File: src/rtl/hamming_pkg.sv
// hamming_pkg: flag encodings, codeword bit positions, status-byte packing and beat states shared by the decoder stages
package hamming_pkg;
  localparam logic [1:0] FLAG_NONE = 2'd0;
  localparam logic [1:0] FLAG_SEC  = 2'd1;
  localparam logic [1:0] FLAG_DED  = 2'd2;
  localparam int POS_C0    = 0;
  localparam int POS_C1    = 1;
  localparam int POS_D0    = 2;
  localparam int POS_C2    = 3;
  localparam int POS_D1    = 4;
  localparam int POS_D2    = 5;
  localparam int POS_D3    = 6;
  localparam int POS_C_ALL = 7;
  typedef enum logic {BEAT0, BEAT1} beat_e;
  function automatic logic [7:0] status_byte(input logic [2:0] loc, input logic [1:0] flag);
    return {3'b000, loc, flag};
  endfunction
endpackage

File: src/rtl/hamming_result_fifo.sv
// hamming_result_fifo: synchronous DEPTH x W FIFO; push while full and pop while empty are ignored
module hamming_result_fifo #(
  parameter int DEPTH = 4,
  parameter int W     = 13
) (
  input  logic         clk,
  input  logic         rst_n,
  input  logic         push,
  input  logic         pop,
  input  logic [W-1:0] din,
  output logic         full,
  output logic         empty,
  output logic [W-1:0] head
);
  localparam int AW = $clog2(DEPTH);
  logic [W-1:0]  mem_q [DEPTH];
  logic [AW-1:0] wr_q, wr_d, rd_q, rd_d;
  logic [AW:0]   cnt_q, cnt_d;
  logic          do_push, do_pop;
  always_comb begin
    full    = cnt_q == (AW+1)'(DEPTH);
    empty   = cnt_q == '0;
    do_push = push && !full;
    do_pop  = pop && !empty;
    wr_d    = wr_q + AW'(do_push);
    rd_d    = rd_q + AW'(do_pop);
    cnt_d   = cnt_q + (AW+1)'(do_push) - (AW+1)'(do_pop);
    head    = mem_q[rd_q];
  end
  always_ff @(posedge clk or negedge rst_n)
    if (!rst_n) begin
      wr_q  <= '0;
      rd_q  <= '0;
      cnt_q <= '0;
    end else begin
      wr_q  <= wr_d;
      rd_q  <= rd_d;
      cnt_q <= cnt_d;
    end
  always_ff @(posedge clk)
    if (do_push) mem_q[wr_q] <= din;
endmodule

File: src/rtl/hamming_result_buffer.sv
// hamming_result_buffer: buffers decoder results and emits codeword/status byte pairs.
// Define HAMMING_RESULT_CNT_EN to build the saturating SEC/DED counters.
module hamming_result_buffer
  import hamming_pkg::*;
#(
  parameter int DEPTH = 4,
  parameter int CNT_W = 8
) (
  input  logic             clk,
  input  logic             rst_n,
  input  logic             in_valid,
  output logic             in_ready,
  input  logic [7:0]       code_in,
  input  logic [3:0]       syndrome_in,
  input  logic [1:0]       error_flag_in,
  output logic             out_valid,
  input  logic             out_ready,
  output logic [7:0]       out_byte,
  output logic             out_last,
  output logic [CNT_W-1:0] sec_count,
  output logic [CNT_W-1:0] ded_count,
  output logic             overflow,
  input  logic             clr_counts
);
  logic        full, empty, pop;
  logic [12:0] head;
  beat_e       beat_q, beat_d;
  logic        overflow_q, overflow_d;
  logic        unused_syn;
  assign unused_syn = syndrome_in[3];
  hamming_result_fifo #(.DEPTH(DEPTH), .W(13)) u_fifo (
    .clk  (clk),
    .rst_n(rst_n),
    .push (in_valid),
    .pop  (pop),
    .din  ({code_in, syndrome_in[2:0], error_flag_in}),
    .full (full),
    .empty(empty),
    .head (head)
  );
  always_comb begin
    in_ready   = !full;
    out_valid  = !empty;
    pop        = out_valid && out_ready && beat_q == BEAT1;
    beat_d     = (out_valid && out_ready) ? (beat_q == BEAT0 ? BEAT1 : BEAT0) : beat_q;
    out_byte   = !out_valid ? 8'h00 : beat_q == BEAT0 ? head[12:5] : status_byte(head[4:2], head[1:0]);
    out_last   = out_valid && beat_q == BEAT1;
    overflow_d = !clr_counts && (overflow_q || (in_valid && !in_ready));
    overflow   = overflow_q;
  end
  always_ff @(posedge clk or negedge rst_n)
    if (!rst_n) begin
      beat_q     <= BEAT0;
      overflow_q <= 1'b0;
    end else begin
      beat_q     <= beat_d;
      overflow_q <= overflow_d;
    end
`ifdef HAMMING_RESULT_CNT_EN
  logic [CNT_W-1:0] sec_q, sec_d, ded_q, ded_d;
  logic             push_acc;
  always_comb begin
    push_acc = in_valid && in_ready;
    sec_d = clr_counts ? '0 : (push_acc && error_flag_in == FLAG_SEC && sec_q != '1) ? sec_q + CNT_W'(1) : sec_q;
    ded_d = clr_counts ? '0 : (push_acc && error_flag_in == FLAG_DED && ded_q != '1) ? ded_q + CNT_W'(1) : ded_q;
  end
  always_ff @(posedge clk or negedge rst_n)
    if (!rst_n) begin
      sec_q <= '0;
      ded_q <= '0;
    end else begin
      sec_q <= sec_d;
      ded_q <= ded_d;
    end
  assign sec_count = sec_q;
  assign ded_count = ded_q;
`else
  assign sec_count = '0;
  assign ded_count = '0;
`endif
endmodule

File: config.mk
export PLATFORM = ihp-sg13g2
export DESIGN_NAME = hamming_result_buffer
export DESIGN_NICKNAME = d
export VERILOG_FILES = /design/src/rtl/hamming_pkg.sv /design/src/rtl/hamming_result_fifo.sv /design/src/rtl/hamming_result_buffer.sv
export SDC_FILE = /design/constraint.sdc
export NUM_CORES = 1
export LEC_CHECK = 0
export ABC_AREA = 1
export BUFFER_PORTS_ARGS = -buffer_cell sg13g2_buf_2
export CAP_MARGIN = 10
export CELL_PAD_IN_SITES_DETAIL_PLACEMENT = 1
export CELL_PAD_IN_SITES_GLOBAL_PLACEMENT = 1
export CORE_ASPECT_RATIO = 1.1
export CORE_UTILIZATION = 33
export DETAILED_ROUTE_END_ITERATION = 10
export PLACE_DENSITY_LB_ADDON = 0.1
export SLEW_MARGIN = 20
export SYNTH_ARGS = -nofsm -noshare
export SYNTH_HDL_FRONTEND = slang
export SYNTH_SLANG_ARGS = --single-unit
File: constraint.sdc
create_clock -name clk -period 1.26 [get_ports clk]
set_clock_uncertainty 0.15 [all_clocks]
set_input_delay 0 -clock clk [delete_from_list [all_inputs] [get_ports clk]]
set_output_delay 0 -clock clk [all_outputs]
set_load 0.05 [all_outputs]
After elaboration in Yosys (flattened, before gate mapping)
Memories as Yosys holds them, arrays and structs flattened.
Index checks and enable logic that the tools add are counted.
Widths: inputs -> output; s select.

storage, ports and cells
  register bits after elaboration = 9
  memory bits (writable) = 52
  input port bits = 19
  output and inout bits = 28
  logic and storage cells = 28
  memories = 1

memories
  memory        words  bits a word  read ports  clocked after memory_dff  wr ports  RTL line                   source
  u_fifo.mem_q  4      13           1           0                         1         hamming_result_fifo.sv:16  logic [W-1:0] mem_q [DEPTH];

cells by class
  $add $sub $neg = 4
  equal/unequal tests = 1
  multiplexer cells = 5
  reductions and logical operators = 12

operator list
  kind                count
  $mux 8              2
  $logic_and 1x1->1   7
  $add 2x1->2         2
  $add 3x1->3         1
  $eq 3x3->1 const B  1
  $logic_not 1->1     3
  $logic_not 3->1     1
  $mux 1              3
  $sub 3x1->3         1
  $logic_or 1x1->1    1

Depth between registers and ports, before layout
Gate-level depths: netlist (run 1).

  depth in word-level cells = 6
  gate-level depth with buffers = 9
  mapped depth without buffers = 8

Cells and area by module
From an unflattened synthesis (run 1), not the netlist that was laid out.

unflattened totals
  cells, all modules = 353
  area, all modules = 5450.0 µm²

by module, submodules not included
  module                 instances  cells each  area an instance (µm²)  seq. area each (µm²)
  hamming_result_fifo    1          303         4985.5                  2890.3
  hamming_result_buffer  1          50          464.5                   98.0

Worst setup path before layout (run 1)
Ideal clock, no wire load.

  kind = reg2reg
  start point = register u_fifo.cnt_q[1]
  end point = memory u_fifo.mem_q[0][10]
  library setup time = 126 ps
  arrival = 1143 ps
  data required time = 984 ps
  setup slack = -160 ps
  stages on the path, launching flop included = 10
  period minus slack after synthesis = 1420 ps
  cells stage by stage = dfrbpq_1 -> inv_2 -> nand3_1 -> nand2_2 -> inv_1 -> nand3_1 -> buf_4 -> buf_8 -> nand2_1 -> o21ai_1

on the way
  cells in the longest elaborated chain, start to end = 5

RTL lines
  what                          RTL line                     source
  from (decl)                   hamming_result_fifo.sv:18    logic [AW:0] cnt_q, cnt_d;
  from (signal assigned)        hamming_result_fifo.sv:38    cnt_q <= cnt_d;
  $eq 3x3->1                    hamming_result_fifo.sv:21    full = cnt_q == (AW+1)'(DEPTH);
  $logic_not 1->1               -
  net in_ready                  hamming_result_buffer.sv:12  output logic in_ready,
  $logic_and 1x1->1             hamming_result_fifo.sv:23    do_push = push && !full;
  $mux 1                        hamming_result_fifo.sv:41    if (do_push) mem_q[wr_q] <= din;
  $mux 1 (not written as such)  hamming_result_fifo.sv:41
  to (decl)                     hamming_result_fifo.sv:16

The timed path passes the listed nets, and every way through them passes these cells.

Worst setup path after layout (run 1)
  start point = register u_fifo.rd_q[0]
  end point = output out_byte[2]

on the way
  cells in the longest elaborated chain, start to end = 3

RTL lines
  what                    RTL line                     source
  from (decl)             hamming_result_fifo.sv:17    logic [AW-1:0] wr_q, wr_d, rd_q, rd_d;
  from (signal assigned)  hamming_result_fifo.sv:37    rd_q <= rd_d;
  $mem_v2 4x13            -
  $mux 8 (2 in a row)     hamming_result_buffer.sv:46  out_byte = !out_valid ? 8'h00 : beat_q == BEAT0 ? head[12:5] : status_byte(head[4:2], head[1:0]);
  to (decl)               hamming_result_buffer.sv:18  output logic [7:0] out_byte,

No other way between the ends.

==> results of run 1 <==
[layer usage]
| layer | vias up | global-route usage | part of all wire |
|---|---|---|---|
| Metal5 | - | 0 | 0 |
| Metal4 | 0 | 0 | 0.0072 |
| Metal3 | 14 | 0.0984 | 0.45 |
| Metal2 | 1157 | 0.149 | 0.54 |
| Metal1 | 1478 | - | - |
[critical path, stage by stage (launching register included)]
cell and delay (ns):
dfrbpq_2 0.20, inv_4 0.06, buf_16 0.08, buf_1 0.07, a21oi_2 0.05, o21ai_1 0.06
a21oi_1 0.10, or2_1 0.14, buf_8 0.10
[sequential cells by signal, summed over array words and instances (netlist names)]
| register | flops |
|---|---|
| u_fifo.wr_q | 2 |
| u_fifo.cnt_q | 3 |
| overflow | 1 |
| beat_q | 1 |
| u_fifo.rd_q | 2 |
| u_fifo.mem_q | 52 |
[logic make-up (layout without fill, tap and decap cells)]
kind of cell    after synthesis  count (layout)
xor+xnor                      6               6
compound gates               95              95
simple gates                124             124
flops                        61              61
buf+inv                      75             186
other cells                   2              68
[per-stage QoR]
| stage | total power, mW | setup slack, ns |
|---|---|---|
| 2_1_floorplan | 6.45 | -0.147 |
| 3_3_place_gp | 7.30 | 0.0135 |
| 3_5_place_dp | 7.37 | -0.0127 |
| 4_1_cts | 9.79 | -0.0781 |
| 5_1_grt | 10.6 | -0.183 |
| 6_report | 10.0 | -0.0840 |
[worst min path at each step]
stage	slack [ns]	start	to
after floorplan	-0.1	clr_counts	overflow$_DFF_PN0_
after global placement	-0.04	clr_counts	overflow$_DFF_PN0_
after detailed placement	-0.03	clr_counts	overflow$_DFF_PN0_
after CTS	0.05	rst_n	u_fifo.cnt_q[2]$_DFF_PN0_
after global routing	0.06	rst_n	u_fifo.cnt_q[1]$_DFF_PN0_
final	0.07	rst_n	u_fifo.cnt_q[2]$_DFF_PN0_
[layout make-up]
type / count / area (sq um) / share of cell area
clock buffers: 29 / 479 / 0.0601
clock inverters: 3 / 16.3 / 0.00205
inverters: 42 / 249 / 0.0312
multi-input cells: 225 / 2120 / 0.265
flip-flops and latches: 61 / 3000 / 0.376
tie cells: 68 / 494 / 0.0619
repair buffers: 112 / 1620 / 0.204
[power by group through the flow]
stage | Sequential (mW) | Clock, mW | Combinational, mW
finish | 4.18 | 1.67 | 4.17
global route | 4.26 | 1.81 | 4.55
CTS | 4.19 | 1.72 | 3.88
detailed placement | 4.21 | 0 | 3.16
global placement | 4.19 | 0 | 3.11
floorplan | 4.14 | 0 | 2.31
[timing repair]
item,CTS,global route
setup buffers,10,15
pin swaps,10,15
endpoints found under the hold margin,70,0
gates cloned,0,0
setup endpoints to repair,19,50
resized for setup,49,28
hold buffers,18,0
[cells in the final DEF (no fill, tap or decap), drive strengths merged]
cell         netlist  final
tiehi              1     52
o21ai             65     65
nor2               7      7
nor3               1      1
nor4               1      1
nand2             62     62
nand4              2      2
a21oi             30     30
xor2               2      2
tielo              1     16
nor2b              2      2
dfrbpq            61     61
nand3             17     17
or2                5      5
nand2b            27     27
buf               33    123
dlygate4sd3        0     18
xnor2              4      4
inv               42     45
==> qor.csv, run 1 <==
metric,value,unit
ys_top_cells_by_count,"o21ai_1 (65), dfrbpq_1 (61), nand2_1 (59)",
grt_pass1_wl,18.5,mm
p_seq_frac,0.418,
taps,0,
clk_latency,0.33,ns
yosysWarnings,1,
final_util,0.488,
fillers,1127,
cp_max_fo,8,
p_comb_frac,0.416,
violations,"fanout limit, setup timing",
worst_ep_required_time,1.11,ns
post-route-period-util,1.07,
hold_slack,0.0690,ns
die-area,27100,sq um
synth_comb_area_leader,simple AND/OR/NAND/NOR gates,
drive_gt1_frac,0.244,
end_kind,output port,
overflow,0,
period_needed,1.34,ns
p_switching,3.08,mW
status,"complete, but fails checks",
drc,0,
syn_to_final_growth,43.6,%
fmax,744,MHz
fin_area,7970,sq um
hold_path.class,input pin to asynchronous set/reset pin,
antenna_found_initial,0,
ir_drop,34700,uV
placed_area,6470,sq um
setup_viol,7,
startpoint,u_fifo.rd_q[0]$_DFF_PN0_,
p_clk_frac,0.167,
dr_total_vias,2649,
drv_fanout,1,
worstSetupPathType,flip-flop to output port,
std_cell_rows,35,
core_area,16300,sq um
synth.area.top_cells,"dfrbpq_1 (54%), o21ai_1 (11%), nand2_1 (7.7%), a21oi_1 (4.9%), nand2b_1 (4.4%)",
clock_tree.buffer_depth,2,
first_global_vias,2954,
wirelength,11.5,mm
numCtsBuffers,17,
root_buffer,buf_4,
rsz0062_at_grt,true,
instances_no_fill,540,
max_slew_margin,0.913,
syn-cell-area,5550,sq um
wl_per_cell,21.2,um
leakagePower,532,nW
synth_compound_area_frac,0.155,
dr_wl_metal4,82,um
r2r_end,u_fifo.mem_q[3][6]$_DFFE_PP_,
viasPerCell,4.91,
switching_share,0.308,
nets,546,
htreeDepth,4,
muxShareOfSynthArea,0,
p_int,6.93,mW
r2r_setup_slack,0.06,ns
post-place-cells,466,
reg2regPathDepth,8,
grt_max_degree,17,
synth-xor-area-share,0.0157,
cp.arrival,1.19,ns
first_pass_iters,4,
finalWorstSetupSlack,-0.0840,ns
die_h,171,um
setup_tns,-0.345,ns
start_kind,flip-flop,
reg2reg_from,u_fifo.cnt_q[2]$_DFF_PN0_,
start_util,0.340,
cts.sinks,61,
wl_metal3,5.18,mm
finalHoldViolCount,0,
drt_iter0_markers,107,
hpwl,8.33,mm
place.gp.congestion,0.476,
grtUsageTotal,0.0602,
die_w,159,um
postSynthCellCount,363,
tightestPinTransition,0.217,ns
portBuffers,29,
clk_pin_slew,0.03,ns
cap_violations,0,
synth_most_common_cell,o21ai_1,
synthSimpleGateAreaFrac,0.184,
final_antenna_net_count,0,
wl_metal2,6.19,mm
maxSlewViolCount,0,
syn_avg_cell_area,15.3,sq um
ioPinCount,47,
n_antenna_cell,0,
cts_tree,built,
ys_ff_latch,61,
power.density,1260,nW/um^2
yosysSeqAreaShare,0.538,
synth_top_area_cell,dfrbpq_1,
synth_top_cell_area_share,0.538,
ys.flop_type,dfrbpq_1,
synth_cell_types,23,
crit_end,out_byte[2],
No activity file was read; power rests on OpenSTA's default activity.
==> run 2, diff against run 1 <==
Settings changed: CTS_BUF_LIST from default to sg13g2_buf_4 sg13g2_buf_8.
==> run 2 against run 1 <==
The run still ends with fanout limit, setup timing unresolved; clock power down 4%; design area up 0.34%; total power about the same; combinational power up 1%; setup slack better by 0.011 ns; wire length up 0.85%; core utilization up 0.17 points; global-route usage about the same; die area unchanged; first-iteration DRC count down 32%; maximum frequency up 0.84%; critical path type unchanged; critical endpoint is now out_byte[1].
==> qor.csv, run 2 (synthesis gave the netlist of run 1 again) <==
metric,value,unit,change
taps,0,,unchanged
final_antenna_net_count,0,,unchanged
wl_per_cell,21.3,um,was 21.2 um
fin_area,8000,sq um,was 7970 sq um
die_h,171,um,unchanged
setup_tns,-0.318,ns,was -0.345 ns
syn_to_final_growth,44.1,%,was 43.6%
leakagePower,531,nW,was 532 nW
crit_path_frequent_cell,buf_8,,
first_pass_iters,5,,was 4
cp_max_fo,8,,unchanged
maxSlewViolCount,0,,unchanged
regArea,3000,sq um,unchanged
wirelength,11.5,mm,about the same
root_buffer,buf_4,,unchanged
cp_slowest_cell,dfrbpq_2,,unchanged
metal2_usage,0.149,,about the same
multiInputGateArea,2120,sq um,unchanged
hpwl,8.33,mm,unchanged
drt_iter0_markers,73,,was 107
use_metal4,0,,unchanged
overflow,0,,unchanged
cp.arrival,1.18,ns,was 1.19 ns
finalWorstSetupSlack,-0.0727,ns,was -0.0840 ns
cp_slowest_stage_delay,0.20,ns,about the same
power.density,1250,nW/um^2,was 1260 nW/um^2
clk_latency,0.33,ns,about the same
fillers,1126,,"was 1,127"
htreeDepth,4,,unchanged
worstSetupPathType,flip-flop to output port,,unchanged
nets,547,,was 546
core_area,16300,sq um,unchanged
grt_max_degree,17,,unchanged
reg2regPathDepth,8,,unchanged
power,10.0,mW,about the same
antenna_found_initial,0,,unchanged
dr_total_vias,2698,,"was 2,649"
grt-busiest-layer,Metal2,,unchanged
final_common_cell,o21ai_1,,unchanged
cts.sinks,61,,unchanged
grtUsageTotal,0.0602,,about the same
start_kind,flip-flop,,unchanged
hold_path.class,input pin to asynchronous set/reset pin,,unchanged
numCtsBuffers,17,,unchanged
tightestPinTransition,0.212,ns,was 0.217 ns
die_w,159,um,unchanged
setup_viol,7,,unchanged
post-route-period-util,1.06,,was 1.07
std_cell_rows,35,,unchanged
ioPinCount,47,,unchanged
n_antenna_cell,0,,unchanged
largest_register_ffs,52,,unchanged
end_kind,output port,,unchanged
violations,"fanout limit, setup timing",,unchanged
max_slew_margin,0.915,,was 0.913
drv_fanout,1,,unchanged
viasPerCell,4.99,,was 4.91
start_util,0.340,,unchanged
period_needed,1.33,ns,was 1.34 ns
worst_ep_required_time,1.11,ns,about the same
grt_pass1_wl,18.5,mm,about the same
cap_violations,0,,unchanged
regMostFlops,u_fifo.mem_q,,unchanged
ir_drop,34700,uV,about the same
finalHoldViolCount,0,,unchanged
drc,0,,unchanged
crit_chain,inv_4 > buf_16 > buf_8 > nand2b_1 > nand3_1 > a21oi_1 > or2_1 > buf_8,,was inv_4 > buf_16 > buf_1 > a21oi_2 > o21ai_1 > a21oi_1 > or2_1 > buf_8
top_regs,"u_fifo.mem_q x52, u_fifo.cnt_q x3",,unchanged
rsz0062_at_grt,true,,unchanged
layout_common_cells,"o21ai_1 (65), dfrbpq_1 (57), tiehi (52)",,unchanged
portBuffers,29,,unchanged
cts_tree,built,,unchanged
placed_area,6470,sq um,unchanged
first_global_vias,2964,,"was 2,954"
die-area,27100,sq um,unchanged
final_util,0.490,,was 0.488
clock_tree.buffer_depth,2,,unchanged
clk_pin_slew,0.03,ns,about the same
fmax,750,MHz,was 744 MHz
status,"complete, but fails checks",,unchanged
use_metal3,0.0984,,unchanged
drive_gt1_frac,0.248,,was 0.244
place.gp.congestion,0.476,,unchanged
## run 2: final timing paths
| kind | end | slack, ns | from |
|---|---|---|---|
| max | out_byte[1] | -0.07 | u_fifo.rd_q[0]$_DFF_PN0_ |
| min | u_fifo.cnt_q[2]$_DFF_PN0_ | 0.07 | rst_n |
| max reg2reg | u_fifo.mem_q[3][6]$_DFFE_PP_ | 0.05 | u_fifo.cnt_q[2]$_DFF_PN0_ |
| min reg2reg | u_fifo.wr_q[0]$_DFF_PN0_ | 0.13 | u_fifo.wr_q[0]$_DFF_PN0_ |
| max in group asynchronous | u_fifo.wr_q[0]$_DFF_PN0_ | 0.61 | rst_n |
| min in group clk | overflow$_DFF_PN0_ | 0.08 | in_valid |
## run 2: layer usage
layer,up-vias,part of all wire,wire length (um)
Metal5,-,0,0
Metal4,0,0.010,118
Metal3,25,0.46,5260
Metal2,1195,0.53,6170
Metal1,1478,-,-
## run 2: worst max-delay path, delay by kind of cell (launching register included)
family                 cells  cell delay (ns)
buffers and inverters      4             0.31
AND/OR/NAND/NOR            3             0.24
flip-flops                 1             0.20
AO/OA/AOI/OAI              1             0.09
## run 2: report_power, final
| part | switching (mW) | internal [mW] | total [mW] |
|---|---|---|---|
| logic | 2.18 | 2.04 | 4.22 |
| clock network | 0.609 | 0.991 | 1.60 |
| registers | 0.322 | 3.87 | 4.19 |
| total | 3.11 | 6.90 | 10.0 |
## run 2: through the flow
stage | instances | setup slack [ns] | hold WS, ns
2_1_floorplan | 429 | -0.147 | -0.0973
3_3_place_gp | 466 | 0.0135 | -0.0357
3_5_place_dp | 466 | -0.0127 | -0.0313
4_1_cts | 527 | -0.0783 | 0.0508
5_1_grt | 541 | -0.177 | 0.0558
6_report | 541 | -0.0727 | 0.0688
## run 2: what timing repair did
| action | CTS | global route |
|---|---|---|
| endpoints found under the hold margin | 70 | 0 |
| setup buffers | 11 | 15 |
| gates resized for setup | 49 | 34 |
| hold buffers | 18 | 0 |
| setup endpoints to repair | 19 | 48 |
| pin swaps | 11 | 17 |
## run 2: final cells by class
cell class | count | share of cell area
Multi-Input combinational cell | 225 | 0.264
Timing Repair Buffer | 113 | 0.208
Clock buffer | 17 | 0.0490
Inverter | 42 | 0.0318
Sequential cell | 61 | 0.374
Clock inverter | 15 | 0.0102
Tie cell | 68 | 0.0617
==> run 3, diff against run 2 <==
Clock period 1.26 ns to 1.4 ns, I/O delays scaled along.
==> run 3 against run 2 <==
The flow finishes with violations (fanout limit); first-iteration DRC count increased by 19%; clock power decreased by 10%; setup slack improved by 0.11 ns; core utilization decreased by 4.1 points; register-to-register slack improved by 0.09 ns; non-clock buffer count decreased by 22; sequential power decreased by 10%; combinational power decreased by 26%; total power decreased by 17%; cell count decreased by 4.1%; sequential share of layout area increased by 3.4 points; count of clock-buffer cells in the layout unchanged; largest power group is now sequential cells; highest routed layer unchanged.
==> qor.csv, run 3 (synthesis gave the netlist of run 1 again) <==
metric,value,unit,change
top_regs,"u_fifo.mem_q x52, u_fifo.cnt_q x3",,unchanged
clk_latency,0.33,ns,about the same
placed_area,6260,sq um,was 6470 sq um
drt_iter0_markers,87,,was 73
maxSlewViolCount,0,,unchanged
ir_drop,10500,uV,"was 34,700 uV"
grt_pass1_wl,17.7,mm,was 18.5 mm
taps,0,,unchanged
fmax,732,MHz,
status,"complete, but fails checks",,unchanged
dr_total_vias,2609,,"was 2,698"
worst_ep_required_time,1.25,ns,was 1.11 ns
hold_path.class,input pin to asynchronous set/reset pin,,unchanged
viasPerCell,5.03,,was 4.99
cap_violations,0,,unchanged
first_pass_iters,4,,was 5
fillers,1161,,"was 1,126"
clock_tree.buffer_depth,2,,unchanged
cts.sinks,61,,unchanged
power,8.32,mW,was 10.0 mW
grtUsageTotal,0.0577,,was 0.0602
final_antenna_net_count,0,,unchanged
start_util,0.340,,unchanged
syn_to_final_growth,32.1,%,was 44.1%
reg2regPathDepth,9,,was 8
power.density,1130,nW/um^2,was 1250 nW/um^2
dpl_worst_slack,-0.0197,ns,was -0.0127 ns
portBuffers,29,,unchanged
end_kind,output port,,unchanged
clk_pin_slew,0.03,ns,about the same
drv_fanout,1,,unchanged
cts_tree,built,,unchanged
root_buffer,buf_4,,unchanged
setup_viol,0,,was 7
cp_max_fo,6,,was 8
wl_metal2,6.09,mm,was 6.17 mm
drive_gt1_frac,0.189,,was 0.248
worstSetupPathType,flip-flop to output port,,unchanged
n_antenna_cell,0,,unchanged
regMostFlops,u_fifo.mem_q,,unchanged
largest_register_ffs,52,,unchanged
wl_metal3,4.77,mm,was 5.26 mm
start_kind,flip-flop,,unchanged
wirelength,10.9,mm,was 11.5 mm
period_needed,1.37,ns,
std_cell_rows,35,,unchanged
max_slew_margin,0.902,,was 0.915
startpoint,u_fifo.rd_q[0]$_DFF_PN0_,,unchanged
dr_wl_metal4,58,um,was 118 um
die_h,171,um,unchanged
grt_max_degree,17,,unchanged
wl_per_cell,21.0,um,was 21.3 um
ioPinCount,47,,unchanged
die-area,27100,sq um,unchanged
r2r_end,u_fifo.mem_q[2][1]$_DFFE_PP_,,was u_fifo.mem_q[3][6]$_DFFE_PP_
reg2reg_from,u_fifo.cnt_q[0]$_DFF_PN0_,,was u_fifo.cnt_q[2]$_DFF_PN0_
numCtsBuffers,17,,unchanged
violations,fanout limit,,"was fanout limit, setup timing"
core_area,16300,sq um,unchanged
htreeDepth,4,,unchanged
nets,525,,was 547
final_common_cell,o21ai_1,,unchanged
drc,0,,unchanged
post-route-period-util,0.976,,
layout_common_cells,"o21ai_1 (65), dfrbpq_1 (57), tiehi (52)",,unchanged
hpwl,8.02,mm,was 8.33 mm
leakagePower,560,nW,was 531 nW
die_w,159,um,unchanged
cp.arrival,1.22,ns,was 1.18 ns
finalWorstSetupSlack,0.0342,ns,was -0.0727 ns
tightestPinTransition,0.245,ns,was 0.212 ns
first_global_vias,2878,,"was 2,964"
finalHoldViolCount,0,,unchanged
antenna_found_initial,0,,unchanged
place.gp.congestion,0.482,,was 0.476
overflow,0,,unchanged
setup_tns,0,ns,was -0.318 ns
r2r_setup_slack,0.14,ns,was 0.05 ns
fin_area,7330,sq um,was 8000 sq um
rsz0062_at_grt,true,,unchanged
==> run 3: cell count changes in the layout (fill, tap and decap cells not counted), moves of 5 or more <==
cell     delta
nand2_1    +13
nand2_2    -13
buf_1       -5
buf_8      -17
==> run 3: layout make-up <==
cell class,instances,area (sq um),share of cell area
Tie cell,68,494,0.0673
Multi-Input combinational cell,225,2040,0.278
Clock inverter,15,81.6,0.0111
Inverter,42,247,0.0337
Sequential cell,61,3000,0.409
Timing Repair Buffer,91,1090,0.148
Clock buffer,17,392,0.0535
==> run 3: worst max path at each step <==
stage / end / slack, ns / depth (start not counted)
2_1_floorplan: u_fifo.mem_q[0][10]$_DFFE_PP_ / -0.007 / 9
3_3_place_gp: u_fifo.mem_q[2][11]$_DFFE_PP_ / 0.01 / 7
3_5_place_dp: u_fifo.mem_q[2][6]$_DFFE_PP_ / -0.02 / 7
4_1_cts: out_byte[4] / -0.02 / 8
5_1_grt: out_byte[2] / -0.08 / 8
6_report: out_byte[4] / 0.03 / 7
==> run 3: timing repair <==
| action | in CTS | in global routing |
|---|---|---|
| hold buffers | 19 | 0 |
| pin swaps | 2 | 6 |
| resized for setup | 27 | 21 |
| hold endpoints to repair | 70 | 0 |
| setup buffers | 2 | 6 |
| endpoints found under the setup margin | 17 | 15 |
==> run 3: power by group <==
part | internal (mW) | total (mW) | switching [mW]
clock | 0.892 | 1.44 | 0.551
combinational | 1.33 | 3.12 | 1.78
sequential | 3.48 | 3.76 | 0.280
==> run 3: per-layer routing <==
layer   global-route usage  up-vias  share of wire
Metal4                   0        0         0.0053
Metal5                   0        -              0
Metal2               0.148     1158           0.56
Metal1                   -     1438              -
Metal3              0.0908       13           0.44
==> run 3: metrics by stage <==
step | std cells | hold WS [ns] | util
2_1_floorplan | 429 | -0.0973 | -
3_3_place_gp | 460 | -0.0347 | 0.383
3_5_place_dp | 460 | -0.0267 | 0.383
4_1_cts | 513 | 0.0335 | 0.439
5_1_grt | 519 | 0.0155 | 0.449
6_report | 519 | 0.0448 | 0.449
==> run 3: worst max-delay path: stages, from the launching register on <==
cell      delay [ns]
dfrbpq_2        0.20
buf_2           0.13
buf_4           0.13
nand2b_1        0.06
nand3_1         0.05
a21oi_1         0.08
or2_1           0.14
buf_8           0.10
